===== src/rtl/rs_ld_sd.sv =====
// rs_ld_sd: four-entry load/store reservation station with CDB snooping and age-ordered issue.
// Optional build macro RS_LDSD_INORDER_EN restricts issue to the oldest occupied entry.
module rs_ld_sd #(
    parameter logic [15:0] CDB_IDLE = 16'hFFFF
) (
    input  logic        clock,
    input  logic        reset,
    input  logic        dispatch_valid,
    output logic        dispatch_ready,
    input  logic [2:0]  dispatch_op,
    input  logic [2:0]  dispatch_reg_dest,
    input  logic [3:0]  dispatch_imediate,
    input  logic        dispatch_ry_valid,
    input  logic [15:0] dispatch_ry_data,
    input  logic [2:0]  dispatch_ry_tag,
    input  logic [15:0] cdb,
    output logic        operands_ready,
    output logic [15:0] RY_data,
    output logic [3:0]  imediate,
    output logic [2:0]  reg_dest,
    output logic [2:0]  ULA_op,
    output logic [1:0]  RS_position,
    output logic [2:0]  occupancy
);

    typedef enum logic [1:0] {
        ST_FREE   = 2'd0,
        ST_WAIT   = 2'd1,
        ST_READY  = 2'd2,
        ST_ISSUED = 2'd3
    } ent_state_t;

    localparam logic [2:0] OP_LD = 3'b010;
    localparam logic [2:0] OP_SD = 3'b011;

    ent_state_t  state_r   [4];
    logic [2:0]  op_r      [4];
    logic [2:0]  reg_r     [4];
    logic [3:0]  imm_r     [4];
    logic [15:0] ry_data_r [4];
    logic [2:0]  ry_tag_r  [4];
    logic [1:0]  age_r     [4];
    logic [2:0]  occupancy_r;
    logic        dispatch_ready_r;

    logic        operands_ready_r;
    logic [15:0] ry_out_r;
    logic [3:0]  imm_out_r;
    logic [2:0]  reg_out_r;
    logic [2:0]  op_out_r;
    logic [1:0]  pos_out_r;

    ent_state_t  st_n      [4];
    logic [15:0] data_n    [4];
    logic [1:0]  age_n     [4];
    logic [3:0]  alloc_s;

    logic        cdb_valid_s;
    logic [2:0]  cdb_tag_s;
    logic        accept_s;
    logic        bypass_s;
    logic        alloc_found_s;
    logic [1:0]  alloc_idx_s;
    logic        rel_s;
    logic [1:0]  rel_idx_s;
    logic [1:0]  rel_age_s;
    logic        sel_found_s;
    logic [1:0]  sel_idx_s;
    logic [1:0]  sel_age_s;
    logic [2:0]  occ_n_s;
    logic        any_free_n_s;
`ifdef RS_LDSD_INORDER_EN
    logic        old_found_s;
    logic [1:0]  old_idx_s;
    logic [1:0]  old_age_s;
`endif

    // CDB decode, allocation, release and dispatch acceptance
    always_comb begin
        cdb_valid_s   = (cdb != CDB_IDLE);
        cdb_tag_s     = {cdb[10], cdb[12:11]};
        alloc_found_s = 1'b0;
        alloc_idx_s   = 2'd0;
        for (int i = 3; i >= 0; i--) begin
            if (state_r[i] == ST_FREE) begin
                alloc_found_s = 1'b1;
                alloc_idx_s   = 2'(i);
            end else begin
            end
        end
        accept_s  = dispatch_valid & dispatch_ready_r & alloc_found_s &
                    ((dispatch_op == OP_LD) | (dispatch_op == OP_SD));
        bypass_s  = ~dispatch_ry_valid & cdb_valid_s & (dispatch_ry_tag == cdb_tag_s);
        rel_idx_s = cdb[12:11];
        rel_s     = cdb_valid_s & ~cdb[10] & (state_r[rel_idx_s] == ST_ISSUED);
        rel_age_s = age_r[rel_idx_s];
        for (int i = 0; i < 4; i++) begin
            alloc_s[i] = accept_s & (alloc_idx_s == 2'(i));
        end
    end

    // Issue selection; ages of occupied entries are unique, so no tie-break is needed
    always_comb begin
        sel_found_s = 1'b0;
        sel_idx_s   = 2'd0;
        sel_age_s   = 2'd0;
`ifdef RS_LDSD_INORDER_EN
        old_found_s = 1'b0;
        old_idx_s   = 2'd0;
        old_age_s   = 2'd0;
        for (int i = 0; i < 4; i++) begin
            if ((state_r[i] != ST_FREE) && (!old_found_s || (age_r[i] > old_age_s))) begin
                old_found_s = 1'b1;
                old_idx_s   = 2'(i);
                old_age_s   = age_r[i];
            end else begin
            end
        end
        sel_found_s = old_found_s & (state_r[old_idx_s] == ST_READY);
        sel_idx_s   = old_idx_s;
        sel_age_s   = old_age_s;
`else
        for (int i = 0; i < 4; i++) begin
            if ((state_r[i] == ST_READY) && (!sel_found_s || (age_r[i] > sel_age_s))) begin
                sel_found_s = 1'b1;
                sel_idx_s   = 2'(i);
                sel_age_s   = age_r[i];
            end else begin
            end
        end
`endif
    end

    // Per-entry next state, captured operand and composed age update
    always_comb begin
        occ_n_s      = 3'd0;
        any_free_n_s = 1'b0;
        for (int i = 0; i < 4; i++) begin
            st_n[i]   = state_r[i];
            data_n[i] = ry_data_r[i];
            age_n[i]  = age_r[i];
            case (state_r[i])
                ST_FREE: begin
                    if (alloc_s[i]) begin
                        st_n[i]   = (dispatch_ry_valid | bypass_s) ? ST_READY : ST_WAIT;
                        data_n[i] = dispatch_ry_valid ? dispatch_ry_data : {6'b0, cdb[9:0]};
                        age_n[i]  = 2'd0;
                    end else begin
                    end
                end
                ST_WAIT: begin
                    if (cdb_valid_s && (ry_tag_r[i] == cdb_tag_s)) begin
                        st_n[i]   = ST_READY;
                        data_n[i] = {6'b0, cdb[9:0]};
                    end else begin
                    end
                end
                ST_READY: begin
                    if (sel_found_s && (sel_idx_s == 2'(i))) begin
                        st_n[i] = ST_ISSUED;
                    end else begin
                    end
                end
                ST_ISSUED: begin
                    if (rel_s && (rel_idx_s == 2'(i))) begin
                        st_n[i] = ST_FREE;
                    end else begin
                    end
                end
                default: st_n[i] = ST_FREE;
            endcase
            if (state_r[i] != ST_FREE) begin
                if (rel_s && (rel_idx_s == 2'(i))) begin
                    age_n[i] = 2'd0;
                end else begin
                    age_n[i] = age_r[i] + {1'b0, accept_s}
                             - {1'b0, (rel_s && (age_r[i] > rel_age_s))};
                end
            end else begin
            end
            if (st_n[i] != ST_FREE) begin
                occ_n_s = occ_n_s + 3'd1;
            end else begin
                any_free_n_s = 1'b1;
            end
        end
    end

    // Entry storage plus registered occupancy / free-slot status
    always_ff @(posedge clock) begin
        if (reset) begin
            for (int i = 0; i < 4; i++) begin
                state_r[i]   <= ST_FREE;
                op_r[i]      <= 3'd0;
                reg_r[i]     <= 3'd0;
                imm_r[i]     <= 4'd0;
                ry_data_r[i] <= 16'd0;
                ry_tag_r[i]  <= 3'd0;
                age_r[i]     <= 2'd0;
            end
            occupancy_r      <= 3'd0;
            dispatch_ready_r <= 1'b1;
        end else begin
            for (int i = 0; i < 4; i++) begin
                state_r[i]   <= st_n[i];
                ry_data_r[i] <= data_n[i];
                age_r[i]     <= age_n[i];
                if (alloc_s[i]) begin
                    op_r[i]     <= dispatch_op;
                    reg_r[i]    <= dispatch_reg_dest;
                    imm_r[i]    <= dispatch_imediate;
                    ry_tag_r[i] <= dispatch_ry_tag;
                end
            end
            occupancy_r      <= occ_n_s;
            dispatch_ready_r <= any_free_n_s;
        end
    end

    // Issue output register: payload holds between issues, strobe is one cycle
    always_ff @(posedge clock) begin
        if (reset) begin
            operands_ready_r <= 1'b0;
            ry_out_r         <= 16'd0;
            imm_out_r        <= 4'd0;
            reg_out_r        <= 3'd0;
            op_out_r         <= 3'd0;
            pos_out_r        <= 2'd0;
        end else if (sel_found_s) begin
            operands_ready_r <= 1'b1;
            ry_out_r         <= ry_data_r[sel_idx_s];
            imm_out_r        <= imm_r[sel_idx_s];
            reg_out_r        <= reg_r[sel_idx_s];
            op_out_r         <= op_r[sel_idx_s];
            pos_out_r        <= sel_idx_s;
        end else begin
            operands_ready_r <= 1'b0;
        end
    end

    assign dispatch_ready = dispatch_ready_r;
    assign occupancy      = occupancy_r;
    assign operands_ready = operands_ready_r;
    assign RY_data        = ry_out_r;
    assign imediate       = imm_out_r;
    assign reg_dest       = reg_out_r;
    assign ULA_op         = op_out_r;
    assign RS_position    = pos_out_r;

endmodule

===== config.mk =====
export PLATFORM = ihp-sg13g2
export DESIGN_NAME = rs_ld_sd
export DESIGN_NICKNAME = d
export VERILOG_FILES = /design/src/rtl/rs_ld_sd.sv
export SDC_FILE = /design/constraint.sdc
export NUM_CORES = 1
export LEC_CHECK = 0
export BUFFER_PORTS_ARGS = -buffer_cell sg13g2_buf_2
export CORE_AREA = 18 18 214 217
export DETAILED_ROUTE_END_ITERATION = 10
export DIE_AREA = 0 0 232 235
export SLEW_MARGIN = 30
export SYNTH_ARGS = -nofsm -noshare
export SYNTH_HDL_FRONTEND = slang
export SYNTH_SLANG_ARGS = --single-unit
export TNS_END_PERCENT = 100

===== constraint.sdc =====
create_clock -name clock -period 1.87 [get_ports clock]
set_clock_uncertainty 0.1 [all_clocks]
set_input_delay 0.0935 -clock clock [delete_from_list [all_inputs] [get_ports clock]]
set_output_delay 0.0935 -clock clock [all_outputs]
set_load 0.005 [all_outputs]

===== ihp-sg13g2_excerpts/config.mk =====
# From ihp-sg13g2/config.mk (excerpt)
# A value set with ?= is a default, which the design's own settings replace.
export DONT_USE_CELLS += \
sg13g2_lgcp_1 \
sg13g2_sighold \
sg13g2_slgcp_1 \
sg13g2_dfrbp_2
export CORE_MARGIN ?= 17.5
export PLACE_DENSITY ?= 0.65
export MIN_ROUTING_LAYER    ?= Metal2
export MAX_ROUTING_LAYER    ?= Metal5

===== ihp-sg13g2_excerpts/tech.lef =====
# From ihp-sg13g2/lef/sg13g2_tech.lef (excerpt)
LAYER Metal2
  TYPE ROUTING ;
  DIRECTION VERTICAL ;
  PITCH 0.48 ;
  WIDTH 0.20 ;
END Metal2
LAYER Metal3
  TYPE ROUTING ;
  DIRECTION HORIZONTAL ;
  PITCH 0.42 ;
  WIDTH 0.20 ;
END Metal3
LAYER Metal4
  TYPE ROUTING ;
  DIRECTION VERTICAL ;
  PITCH 0.48 ;
  WIDTH 0.20 ;
END Metal4
LAYER Metal5
  TYPE ROUTING ;
  DIRECTION HORIZONTAL ;
  PITCH 0.42 ;
  WIDTH 0.20 ;
END Metal5
# From ihp-sg13g2/lef/sg13g2_stdcell.lef (excerpt)
SITE CoreSite
  CLASS CORE ;
  SIZE 0.48 BY 3.78 ;
END CoreSite

===== ihp-sg13g2_excerpts/setRC.tcl =====
# From ihp-sg13g2/setRC.tcl (excerpt)
# Resistance in kohm and capacitance in pF, per um of wire. Final timing uses extracted values instead.
set_layer_rc -layer Metal2 -resistance 2.53519E-03 -capacitance 1.69121E-04
set_layer_rc -layer Metal3 -resistance 1.54329E-03 -capacitance 1.82832E-04
set_layer_rc -layer Metal4 -resistance 6.31424E-04 -capacitance 1.66454E-04
set_layer_rc -layer Metal5 -resistance 6.84051E-04 -capacitance 8.57431E-05
set_wire_rc -signal -resistance 2.07259E-03 -capacitance 1.73072E-04
set_wire_rc -clock -resistance 2.48603E-03 -capacitance 1.44812E-04

===== ihp-sg13g2_excerpts/cells.lib =====
/* An excerpt, not the whole library; the values are those that the flow read. Cells: for some kinds
   of gate, the type with the most instances after synthesis of the first run. It also covers part
   of the worst setup path after layout of the first run. Some of that path's arcs have their delay
   table, with only the index points near the path's slews and loads. Of an arc's conditions, only
   those that set its delay on the path are kept. Other cells, attributes and tables are omitted. */
/* ihp-sg13g2/lib/sg13g2_stdcell_typ_1p20V_25C.lib */
library (sg13g2_stdcell_typ_1p20V_25C) {
  delay_model : table_lookup;
  capacitive_load_unit (1,pf);
  leakage_power_unit : "1pW";
  time_unit : "1ns";
  voltage_unit : "1V";
  input_threshold_pct_fall : 50;
  input_threshold_pct_rise : 50;
  nom_temperature : 25;
  nom_voltage : 1.2;
  output_threshold_pct_fall : 50;
  output_threshold_pct_rise : 50;
  slew_lower_threshold_pct_fall : 20;
  slew_lower_threshold_pct_rise : 20;
  slew_upper_threshold_pct_fall : 80;
  slew_upper_threshold_pct_rise : 80;
  operating_conditions (sg13g2_stdcell_typ_1p20V_25C) {
    process : 1;
    temperature : 25;
    voltage : 1.2;
  }
  lu_table_template (TIMING_DELAY_7x7ds1) {
    variable_1 : input_net_transition;
    variable_2 : total_output_net_capacitance;
  }
  cell (sg13g2_a21oi_1) {
    area : 9.072;
    cell_leakage_power : 114.477;
    pin (Y) {
      direction : "output";
      function : "!((A1*A2)+B1)";
    }
    pin (A1) {
      direction : "input";
      capacitance : 0.00301392;
    }
    pin (A2) {
      direction : "input";
      capacitance : 0.00304949;
    }
    pin (B1) {
      direction : "input";
      capacitance : 0.00287829;
    }
  }
  cell (sg13g2_a22oi_1) {
    area : 10.8486;
    pin (Y) {
      direction : "output";
      function : "!((A1*A2)+(B1*B2))";
      timing () {
        related_pin : "A1";
        timing_sense : negative_unate;
        timing_type : combinational;
        when : "(A2 * B1)";
        cell_fall (TIMING_DELAY_7x7ds1) {
          index_1 ("0.0186, 0.0966");
          index_2 ("0.001, 0.0234, 0.039");
          values ( \
            "0.0444888, 0.13967, 0.203851", \
            "0.0760862, 0.181709, 0.246306" \
          );
        }
      }
    }
    pin (A1) {
      direction : "input";
      capacitance : 0.00310361;
    }
    pin (A2) {
      direction : "input";
      capacitance : 0.00309569;
    }
    pin (B1) {
      direction : "input";
      capacitance : 0.00303787;
    }
    pin (B2) {
      direction : "input";
      capacitance : 0.00301539;
    }
  }
  cell (sg13g2_buf_8) {
    area : 23.5872;
    pin (X) {
      direction : "output";
      function : "A";
      timing () {
        related_pin : "A";
        timing_sense : positive_unate;
        timing_type : combinational;
        cell_fall (TIMING_DELAY_7x7ds1) {
          index_1 ("0.0186, 0.0966, 0.174");
          index_2 ("0.001, 0.1872");
          values ( \
            "0.0630408, 0.128584", \
            "0.100198, 0.166951", \
            "0.124937, 0.193854" \
          );
        }
      }
    }
    pin (A) {
      direction : "input";
      capacitance : 0.00856578;
    }
  }
  cell (sg13g2_dfrbpq_1) {
    area : 48.9888;
    cell_leakage_power : 510.516;
    pin (Q) {
      direction : "output";
      function : "IQ";
    }
    pin (CLK) {
      direction : "input";
      capacitance : 0.00276968;
    }
    pin (D) {
      direction : "input";
      capacitance : 0.00141962;
    }
    pin (RESET_B) {
      direction : "input";
      capacitance : 0.00508666;
    }
    ff (IQ,IQN) {
      clear : "RESET_B'";
      clocked_on : "CLK";
      next_state : "D";
    }
  }
  cell (sg13g2_mux2_1) {
    area : 18.144;
    pin (X) {
      direction : "output";
      function : "(!S*A0)+(S*A1)";
      timing () {
        related_pin : "S";
        timing_sense : negative_unate;
        timing_type : combinational;
        when : "(A0 * !A1)";
        cell_rise (TIMING_DELAY_7x7ds1) {
          index_1 ("0.0186, 0.0966");
          index_2 ("0.001, 0.0234");
          values ( \
            "0.115562, 0.184804", \
            "0.148863, 0.218209" \
          );
        }
      }
    }
    pin (A0) {
      direction : "input";
      capacitance : 0.00278055;
    }
    pin (A1) {
      direction : "input";
      capacitance : 0.00288461;
    }
    pin (S) {
      direction : "input";
      capacitance : 0.00505031;
    }
  }
  cell (sg13g2_nand2_1) {
    area : 7.2576;
    cell_leakage_power : 81.2456;
    pin (Y) {
      direction : "output";
      function : "!(A*B)";
    }
    pin (A) {
      direction : "input";
      capacitance : 0.00288593;
    }
    pin (B) {
      direction : "input";
      capacitance : 0.00297812;
    }
  }
  cell (sg13g2_nor2_1) {
    area : 7.2576;
    pin (Y) {
      direction : "output";
      function : "!(A+B)";
      timing () {
        related_pin : "A";
        timing_sense : negative_unate;
        timing_type : combinational;
        cell_fall (TIMING_DELAY_7x7ds1) {
          index_1 ("0.174, 0.3294, 0.6408");
          index_2 ("0.001, 0.0234");
          values ( \
            "0.0665129, 0.158645", \
            "0.0866908, 0.21205", \
            "0.113926, 0.290583" \
          );
        }
      }
    }
    pin (A) {
      direction : "input";
      capacitance : 0.00304068;
    }
    pin (B) {
      direction : "input";
      capacitance : 0.00291906;
    }
  }
  cell (sg13g2_o21ai_1) {
    area : 9.072;
    cell_leakage_power : 126.64;
    pin (Y) {
      direction : "output";
      function : "!((A1+A2)*B1)";
    }
    pin (A1) {
      direction : "input";
      capacitance : 0.00337155;
    }
    pin (A2) {
      direction : "input";
      capacitance : 0.0033406;
    }
    pin (B1) {
      direction : "input";
      capacitance : 0.00320963;
    }
  }
  cell (sg13g2_or3_1) {
    area : 12.7008;
    pin (X) {
      direction : "output";
      function : "(A+B+C)";
      timing () {
        related_pin : "A";
        timing_sense : positive_unate;
        timing_type : combinational;
        cell_fall (TIMING_DELAY_7x7ds1) {
          index_1 ("0.0186, 0.0966");
          index_2 ("0.001, 0.0234");
          values ( \
            "0.132965, 0.207909", \
            "0.159973, 0.235072" \
          );
        }
      }
    }
    pin (A) {
      direction : "input";
      capacitance : 0.00259423;
    }
    pin (B) {
      direction : "input";
      capacitance : 0.00252763;
    }
    pin (C) {
      direction : "input";
      capacitance : 0.00240308;
    }
  }
}

* Use of the excerpt's cells after synthesis of the first run
** Instances and area
- dfrbpq_1 :: number 165, area of all instances 8083.2 um2
- nand2_1 :: number 144, area of all instances 1045.1 um2
- o21ai_1 :: number 120, area of all instances 1088.6 um2
- a21oi_1 :: number 87, area of all instances 789.3 um2
- nor2_1 :: number 44, area of all instances 319.3 um2
- mux2_1 :: number 41, area of all instances 743.9 um2
- a22oi_1 :: number 38, area of all instances 412.2 um2
- buf_8 :: number 13, area of all instances 306.6 um2
- or3_1 :: number 3, area of all instances 38.1 um2
- other types (26) :: number 400, area of all instances 4118.7 um2
- total :: number 1055, area of all instances 16945.1 um2

* Worst setup path after layout of the first run, arc by arc
Extracted parasitics: loads include the wires, and delays are computed at the effective capacitance, not at the whole load.
** Start of the path
- Path type :: register to register
- Launch clock arrival :: 0.3654 ns
** Arc by arc
- dfrbpq_2 :: pins CLK->Q, edges rise->rise, input wire delay 0.0000 ns, input slew 0.0255 ns, fanout 6, load capacitance 0.0328 pF, arc delay 0.2204 ns
- nor2b_2 :: pins B_N->Y, edges rise->rise, input wire delay 0.0002 ns, input slew 0.0772 ns, fanout 2, load capacitance 0.0066 pF, arc delay 0.1237 ns
- a22oi_1 :: pins A1->Y, edges rise->fall, input wire delay 0.0000 ns, input slew 0.0525 ns, fanout 3, load capacitance 0.0095 pF, arc delay 0.0960 ns
- or3_1 :: pins A->X, edges fall->fall, input wire delay 0.0001 ns, input slew 0.0953 ns, fanout 1, load capacitance 0.0065 pF, arc delay 0.1781 ns
- a221oi_1 :: pins B1->Y, edges fall->rise, input wire delay 0.0001 ns, input slew 0.0434 ns, fanout 2, load capacitance 0.0125 pF, arc delay 0.2075 ns
- nor2_1 :: pins A->Y, edges rise->fall, input wire delay 0.0002 ns, input slew 0.2162 ns, fanout 1, load capacitance 0.0092 pF, arc delay 0.1088 ns
- buf_8 :: pins A->X, edges fall->fall, input wire delay 0.0000 ns, input slew 0.0726 ns, fanout 8, load capacitance 0.0554 pF, arc delay 0.1075 ns
- buf_4 :: pins A->X, edges fall->fall, input wire delay 0.0010 ns, input slew 0.0365 ns, fanout 5, load capacitance 0.0454 pF, arc delay 0.1009 ns
- mux2_1 :: pins S->X, edges fall->rise, input wire delay 0.0018 ns, input slew 0.0486 ns, fanout 1, load capacitance 0.0044 pF, arc delay 0.1388 ns
- nand2_1 :: pins B->Y, edges rise->fall, input wire delay 0.0000 ns, input slew 0.0372 ns, fanout 1, load capacitance 0.0051 pF, arc delay 0.0584 ns
- a221oi_1 :: pins B2->Y, edges fall->rise, input wire delay 0.0000 ns, input slew 0.0590 ns, fanout 1, load capacitance 0.0071 pF, arc delay 0.1768 ns
** End of the path
- Arrival time :: 1.8860 ns
- Data required time :: 1.9776 ns
- Slack :: 0.0916 ns

==> run metrics, run 1 <==
ordered list of cells on the worst path=nor2b_2, a22oi_1, or3_1, a221oi_1, nor2_1, buf_8, buf_4, mux2_1, nand2_1, a221oi_1; Yosys warnings=1; global-route wire length before repair=57.56 mm; FF-to-FF Start=state_r[0][1]; Ports=82; final WL=around 37 mm; Buf/Inv on CP=2; CTS Sinks=around 170; die width=between 200 and 250 um; H-tree depth=5; slowest CP cell=dfrbpq_2; Worst R2R Path Depth=10; Max FO, Critical Path=8; DRT iter0 DRCs=between 400 and 500; largest net degree at the start of global routing=17; post-route ant nets=0; DP HPWL=approximately 29 mm; Max-cap violations=0; leakage power=about 1200 nW; area delta synth->final=26.68%; Slew @ Worst Pin=~0.43 ns; gp weighted congestion=0.5012; Num CTS Buffers=49; Worst Hold Path EP=ry_data_r[2][1]; failing checks=fanout limit; Critical Path Start=state_r[0][1]; Max-slew headroom=82.67%; vias in the first global route=8540; ys flop type=dfrbpq_1; Yosys reg bits=between 150 and 200; mapped cell area=~0.017 mm^2; Via density=around 5.8; FF-to-FF setup slack=0.09 ns; via count=around 8500; CP Class=reg -> reg; leading cell type in the layout, fill and taps excluded=tiehi; Tapcells=0; Largest delay share family, worst path=compound AO/OA/AOI/OAI gates; syn avg cell area=~16 um^2; Tot GR Track Use=under 10%; total grt overflow=0; Cell Rows=52; Tot Pwr=approximately 9 mW; Netlist cell types=35; Slew Limit Fails=0; endpoints failing hold=0; reg2reg end=RY_data[8]; max incr delay on CP=approximately 0.22 ns; cell area power density=~430 mW/mm^2; cell seen most often among critical-path stages=a221oi_1; Clock transition at path regs=around 0.03 ns; die area=around 0.055 mm^2; starting density of the core=between 40 and 50%; WP data required=1.98 ns; Skew-Pair Late Insertion Delay=roughly 0.38 ns; CTS Buffer Depth=3; core area=0.03840 mm^2; status=complete, but fails checks; worst vdd rail ir drop=between 15 and 20 mV; CP Capture Type=flop; nets@finish=about 1500; Worst EP arrival=approximately 1.9 ns; ant diodes=0; CTS tree=built; max frequency=about 560 MHz; Hold Path Depth=5; DR pass1 iterations=4; sequential share of the synthesized area=a little under half; max-fanout violation count=1; WHS=around 0.028 ns; I/O Buffers=81; post-layout util=a little under three fifths; Die Ht=roughly 240 um; antenna violations before repair=0; Fillers=roughly 2200; min-delay src=dispatch_ry_data[1]; highest-count cells in the layout ignoring fill and taps=tiehi, dfrbpq_1, nand2_1; Final Cycle Share=between 90% and 100%; startpoint types=flop; type of the worst min-delay path=in -> reg; layout cell share with drive strength beyond 1=around an eighth; minimum clock period after layout=roughly 1.8 ns; # DRC=0; root buf cell=buf_8; Avg WL per Cell=25.71 um; Final setup viols=0; Synth Instances=between 1000 and 1500
## area by class of cell
class / instances / area [um^2] / area share [%]
clock buffer: 49 / 1504 / 7.006
multi-input combinational: 746 / 7633 / 35.56
inverter: 35 / 190.5 / 0.8874
clock inverter: 5 / 27.22 / 0.1268
timing repair buffer: 292 / 2823 / 13.15
sequential: 165 / 8092 / 37.69
tie: 165 / 1198 / 5.578
## through the flow
stage | setup TNS, ns | std cells | worst slack (ns) | cell area, um^2
2_1_floorplan | 0 | 1219 | 0.3184 | 18140
3_3_place_gp | 0 | 1361 | 0.01164 | 19270
3_5_place_dp | -0.008252 | 1361 | -0.008252 | 19270
4_1_cts | 0 | 1453 | 0.01605 | 21370
5_1_grt | -0.09541 | 1457 | -0.02294 | 21470
6_report | 0 | 1457 | 0.09160 | 21470
## Yosys cell counts (12+ instances only)
cell type  number  share of area [%]
a21oi_1        87                4.7
a221oi_1       31                2.7
a22oi_1        38                2.4
and2_1         17               0.91
and3_1         13               0.97
buf_1          62                2.7
buf_2          27                1.4
buf_8          13                1.8
dfrbpq_1      165                 48
inv_1          35                1.1
mux2_1         41                4.4
nand2_1       144                6.2
nand2b_1       30                1.6
nand3_1        12               0.64
nand3b_1       48                3.6
nor2_1         44                1.9
nor2b_1        40                2.1
nor4_1         12               0.77
o21ai_1       120                6.4
xor2_1         18                1.5
## cells by family after synthesis
logic type      share of synthesized area [%]
xor+xnor                                1.885
buf+inv                                 7.549
other cells                           0.04283
mux                                     4.840
compound gates                          16.55
simple gates                            21.44
flops                                   47.70
## where the power goes
group	total [mW]	switching, mW	internal, mW
Combinational	0.567	0.320	0.247
Sequential	4.89	0.0257	4.86
Clock	3.72	1.18	2.55
Total	9.18	1.52	7.66
## metal layers
| metal | GRT usage (%) | part of all wire (%) | routed length, um |
|---|---|---|---|
| Metal2 | 22.60 | 52 | 19660 |
| Metal3 | 14.61 | 45 | 16860 |
| Metal4 | 0.1133 | 2.5 | 946 |
| Metal5 | 0 | 0 | 0 |
## repair_timing
| item | in CTS | in global routing |
|---|---|---|
| gates resized for setup | 1 | 24 |
| endpoints found under the setup margin | 1 | 51 |
| pin swaps | 1 | 14 |
| hold buffers | 32 | 0 |
| hold endpoints to repair | 97 | 0 |
| setup buffers | 6 | 9 |
## sequential cells by signal (all words and copies together), names as in the netlist
name / cells
RS_position: 2
RY_data: 16
ULA_op: 3
age_r: 8
dispatch_ready: 1
imediate: 4
imm_r: 16
occupancy: 3
op_r: 12
operands_ready: 1
reg_dest: 3
reg_r: 12
ry_data_r: 64
ry_tag_r: 12
state_r: 8
## worst reg2reg max path: stages (launching register included)
cell and delay [ns]:
dfrbpq_2 0.22, nor2b_2 0.12, a22oi_1 0.10, or3_1 0.18
a221oi_1 0.21, nor2_1 0.11, buf_8 0.11, buf_4 0.10
mux2_1 0.14, nand2_1 0.06, a221oi_1 0.18
## worst max path at each step
stage                        to  cells after the start
CTS                   ULA_op[2]                      9
floorplan           RY_data[14]                     11
detailed placement   RY_data[8]                     10
global route         RY_data[9]                     10
global placement      ULA_op[2]                      9
finish               RY_data[8]                     10
(Power assumes the default switching activity.)
==> inputs of run 2 (changes only) <==
- MAX_ROUTING_LAYER: default -> Metal4
==> run 2 against run 1 <==
The flow still finishes with violations (fanout limit). Hold slack lost 0.0055 ns. Sequential share of layout area down 0.21 points. Combinational power is 1% higher. Routed wire length increased by 0.83%. Register-to-register slack worse by 0.05 ns. Non-clock buffer count grew 7. Critical path depth unchanged. Global-route usage rose by 3.5 points. Die area did not move. Cell count is 0.48% higher. Maximum frequency shrank 2.8%. Sequential power hardly changed. Largest power group unchanged.
==> run metrics, run 2 (synthesis gave the netlist of run 1 again) <==
status=complete, but fails checks; failing checks=fanout limit; root buf cell=buf_8; dpl cells=~1400; Worst Hold Path EP=ry_data_r[2][4]; endpoints failing hold=0; H-tree depth=5; Skew-Pair Late Insertion Delay=approximately 0.38 ns; fin cells=approximately 1500; CP Capture Type=flop; DR pass1 iterations=5; worst vdd rail ir drop=~17 mV; Worst R2R Path Depth=10; nets@finish=1510; cell area power density=425.3 mW/mm^2; layout cell share with drive strength beyond 1=between 10% and 20%; startpoint types=flop; Worst EP arrival=1.98 ns; register with the most flip-flops=ry_data_r; FF-to-FF setup slack=0.04 ns; Place WS=-0.008252 ns; max frequency=between 500 and 600 MHz; via count=between 8000 and 9000; Final Cycle Share=a little over nine tenths; final WL=between 30 and 40 mm; highest-count cells in the layout ignoring fill and taps=tiehi, dfrbpq_1, nand2_1; Via density=about 5.8; Max FO, Critical Path=8; Slew Limit Fails=0; Clock transition at path regs=around 0.03 ns; reg2reg end=RY_data[13]; # DRC=0; CTS Sinks=approximately 170; WP data required=a little over 2 ns; gp weighted congestion=0.6194; Tapcells=0; die width=232 um; core area=roughly 0.038 mm^2; Cell Rows=52; min-delay src=cdb[4]; Largest register FFs=64; Num CTS Buffers=between 40 and 50; Hold Path Depth=4; FF-to-FF Start=state_r[1][1]; Slew @ Worst Pin=around 0.4 ns; antenna violations before repair=0; total grt overflow=0; Placed Area=0.01927 mm^2; Tot Pwr=slightly above 9 mW; DRT iter0 DRCs=between 400 and 500; largest net degree at the start of global routing=17; Ports=slightly above 80; global-route wire length before repair=between 50 and 60 mm; ant diodes=0; CTS Buffer Depth=3; WHS=around 0.022 ns; DP HPWL=~29 mm; I/O Buffers=just over 80; post-route ant nets=0; starting density of the core=between 40 and 50%; Avg WL per Cell=around 26 um; vias in the first global route=8599; Final Instance Area=0.02159 mm^2; CP Class=reg -> reg; setup TNS=0 ns; Die Ht=between 200 and 250 um; Final setup viols=0; minimum clock period after layout=~1.8 ns; die area=around 0.055 mm^2; leading cell type in the layout, fill and taps excluded=tiehi; Max-slew headroom=84.13%; CTS tree=built; max-fanout violation count=1; Tot GR Track Use=12.62%; leakage power=~1200 nW; Final WS setup=0.04066 ns; post-layout util=between 50% and 60%; type of the worst min-delay path=in -> reg; area delta synth->final=27.39%; Max-cap violations=0
run 2: area by class of cell:
type / count / area (um^2)
Clock buffer: 49 / 1504
Clock inverter: 5 / 27.22
Fill cell: 2158 / 16810
Inverter: 35 / 190.5
Multi-Input combinational cell: 746 / 7646
Sequential cell: 165 / 8092
Tie cell: 165 / 1198
Timing Repair Buffer: 299 / 2930
run 2: how the worst max path moves through the flow:
stage | startpoint | end | slack (ns) | cells past startpoint
final | state_r[1][1] | RY_data[13] | 0.04 | 10
after global routing | state_r[1][1] | RY_data[9] | -0.05 | 10
after CTS | state_r[0][0] | ULA_op[2] | 0.02 | 9
after detailed placement | state_r[0][1] | RY_data[8] | -0.008 | 10
after global placement | state_r[0][0] | ULA_op[2] | 0.01 | 9
after floorplan | state_r[1][0] | RY_data[14] | 0.32 | 11
run 2: layer usage:
metal	routed length (um)	part of all wire, %	track usage (%)	up-vias
Metal4	1158	3.1	0.1133	0
Metal5	0	0	-	-
Metal2	19640	52	22.54	3909
Metal3	16980	45	14.61	204
Metal1	-	-	-	4446
run 2: what timing repair did:
action / in CTS / in global routing
hold buffers: 32 / 0
endpoints found under the hold margin: 97 / 0
pin swaps: 1 / 17
setup buffers: 6 / 14
setup endpoints to repair: 1 / 51
gates cloned: 0 / 0
resized for setup: 1 / 30
run 2: power by group:
part | switching [mW] | internal, mW | total [mW]
Combinational | 0.323 | 0.250 | 0.573
Clock | 1.17 | 2.54 | 3.72
Sequential | 0.0248 | 4.86 | 4.89
Total | 1.52 | 7.66 | 9.18
run 2: critical path, stage by stage (launching register included):
cell,delay (ns)
dfrbpq_2,0.21
nor2b_2,0.13
a22oi_1,0.09
buf_1,0.10
nor3_1,0.16
a221oi_1,0.17
or2_2,0.24
nor3_2,0.13
buf_1,0.16
a221oi_1,0.12
a21oi_1,0.10
==> inputs of run 3 (changes only) <==
- CORE_AREA: 18 18 214 217 -> 18 18 211 214
- DIE_AREA: 0 0 232 235 -> 0 0 229 232
- PLACE_DENSITY: default -> 0.65
==> run 3 against run 2 <==
The run still ends with fanout limit unresolved. Sequential power is essentially flat. Sequential share of layout area grew 0.41 points. Worst setup slack gained 0.040 ns. Clock power is essentially flat. Die area shrank 2.6%. Critical endpoint is now RY_data[9]. Count of clock-buffer cells in the layout is the same. Maximum frequency grew 2.2%. Register-to-register slack gained 0.04 ns.
==> run metrics, run 3 (synthesis gave the netlist of run 1 again) <==
max frequency=between 500 and 600 MHz; Fillers=approximately 2000; core area=between 0.03 and 0.04 mm^2; multi-input logic area=~0.0076 mm^2; setup TNS=0 ns; Max FO, Critical Path=5; RSZ-0062 raised after global routing=yes; Final Cycle Share=between 90% and 100%; global-route wire length before repair=57.87 mm; leakage power=1104 nW; cell area power density=430.8 mW/mm^2; startpoint types=flop; highest-count cells in the layout ignoring fill and taps=dfrbpq_1, tiehi, nand2_1; WP data required=between 2 and 2.5 ns; gp weighted congestion=about 0.62; sw power=roughly 1.5 mW; antenna violations before repair=0; GRT busiest layer=Metal2; sw frac=16.68%; fin cells=~1400; Metal3 Track Usage GR=around 15%; Max-cap violations=0; Skew-Pair Late Insertion Delay=roughly 0.37 ns; Metal2 GRT Util=~23%; P_int=7.654 mW; failing checks=fanout limit; grt Metal4 use=less than 1%; post-route ant nets=0; largest net degree at the start of global routing=17; Tot Pwr=between 9 and 10 mW; minimum clock period after layout=around 1.8 ns; slowest CP cell=dfrbpq_1; worst vdd rail ir drop=about 7.5 mV; Placed Area=approximately 0.019 mm^2; area delta synth->final=25.86%; max-fanout violation count=1; CTS Buffer Depth=3; Hold Path Depth=5; # DRC=0; CP Capture Type=flop; total grt overflow=0; Slew @ Worst Pin=0.4084 ns; DR pass1 iterations=4; final WL=37.02 mm; Seq pwr share=approximately 53%; ordered list of cells on the worst path=nor2b_2, a22oi_1, buf_1, nor3_1, a221oi_1, or2_2, buf_1, nor3_2, buf_2, a221oi_1, a21oi_1; CP Class=reg -> reg; Tot GR Track Use=between 10% and 20%; Clock transition at path regs=~0.030 ns; Final Instance Area=0.02133 mm^2; Avg WL per Cell=25.72 um; Combinational Power Share=between 6 and 7%; dpl cells=~1300; Num CTS Buffers=49; Worst EP arrival=just under 2 ns; Final WS setup=~0.08 ns; H-tree depth=5; Worst R2R Path Depth=11; clock share of power=40.6%; I/O Buffers=between 80 and 90; WHS=between 0.02 and 0.025 ns; starting density of the core=a little under half; DP HPWL=28.31 mm; CTS tree=built; layout cell share with drive strength beyond 1=13.00%; Largest register FFs=64; root buf cell=buf_8; via count=~8400; post-layout util=57.48%; vias in the first global route=about 8600; Ports=roughly 80; ant diodes=0; register with the most flip-flops=ry_data_r; register area=0.008083 mm^2; Tapcells=0; DRT iter0 DRCs=536; CTS Sinks=roughly 170; Final setup viols=0; Max-slew headroom=between 80% and 90%; Via density=between 5 and 6; die area=between 0.05 and 0.06 mm^2; Slew Limit Fails=0; nets@finish=between 1000 and 1500; status=complete, but fails checks; Die Ht=~230 um; Place WS=roughly 0.085 ns; Cell Rows=~50; endpoints failing hold=0; die width=roughly 230 um; max incr delay on CP=around 0.21 ns; type of the worst min-delay path=in -> reg
[run 3: metal layers]
metal / wire (um) / part of all wire [%] / vias to the layer above
Metal1: - / - / 4396
Metal2: 19480 / 53 / 3805
Metal5: 0 / 0 / -
Metal3: 16140 / 44 / 220
Metal4: 1397 / 3.8 / 0
[run 3: final cells by class]
| type | instances | area share [%] |
|---|---|---|
| flip-flops and latches | 165 | 37.90 |
| inverters | 35 | 0.8932 |
| repair buffers | 274 | 12.73 |
| clock inverters | 5 | 0.1276 |
| tie cells | 165 | 5.615 |
| multi-input cells | 746 | 35.69 |
| clock buffers | 49 | 7.052 |
[run 3: critical path: cells and delay by family (launching register included)]
| kind | cells | cell delay [ns] |
|---|---|---|
| AO/OA/AOI/OAI | 4 | 0.40 |
| buffers and inverters | 3 | 0.33 |
| flip-flops | 1 | 0.21 |
| AND/OR/NAND/NOR | 4 | 0.61 |
[run 3: final timing paths]
path                       startpoint              end  slack, ns
hold / removal    dispatch_ry_data[9]  ry_data_r[3][9]       0.02
setup reg to reg        state_r[1][1]       RY_data[9]       0.08
setup / recovery        state_r[1][1]       RY_data[9]       0.08
hold reg to reg            op_r[3][2]       op_r[3][2]       0.17
[run 3: repair_timing]
action,in CTS,in global routing
hold buffers,32,0
gates resized for setup,0,20
hold endpoints to repair,114,0
endpoints found under the setup margin,0,64
setup buffers,0,7
[run 3: power by group through the flow]
stage | sequential (mW) | clock (mW) | combinational, mW
after floorplan | 4.92 | 0 | 0.353
after global placement | 4.93 | 0 | 0.507
after detailed placement | 4.93 | 0 | 0.511
after CTS | 4.89 | 3.78 | 0.560
after global routing | 4.89 | 3.95 | 0.632
final | 4.89 | 3.73 | 0.567
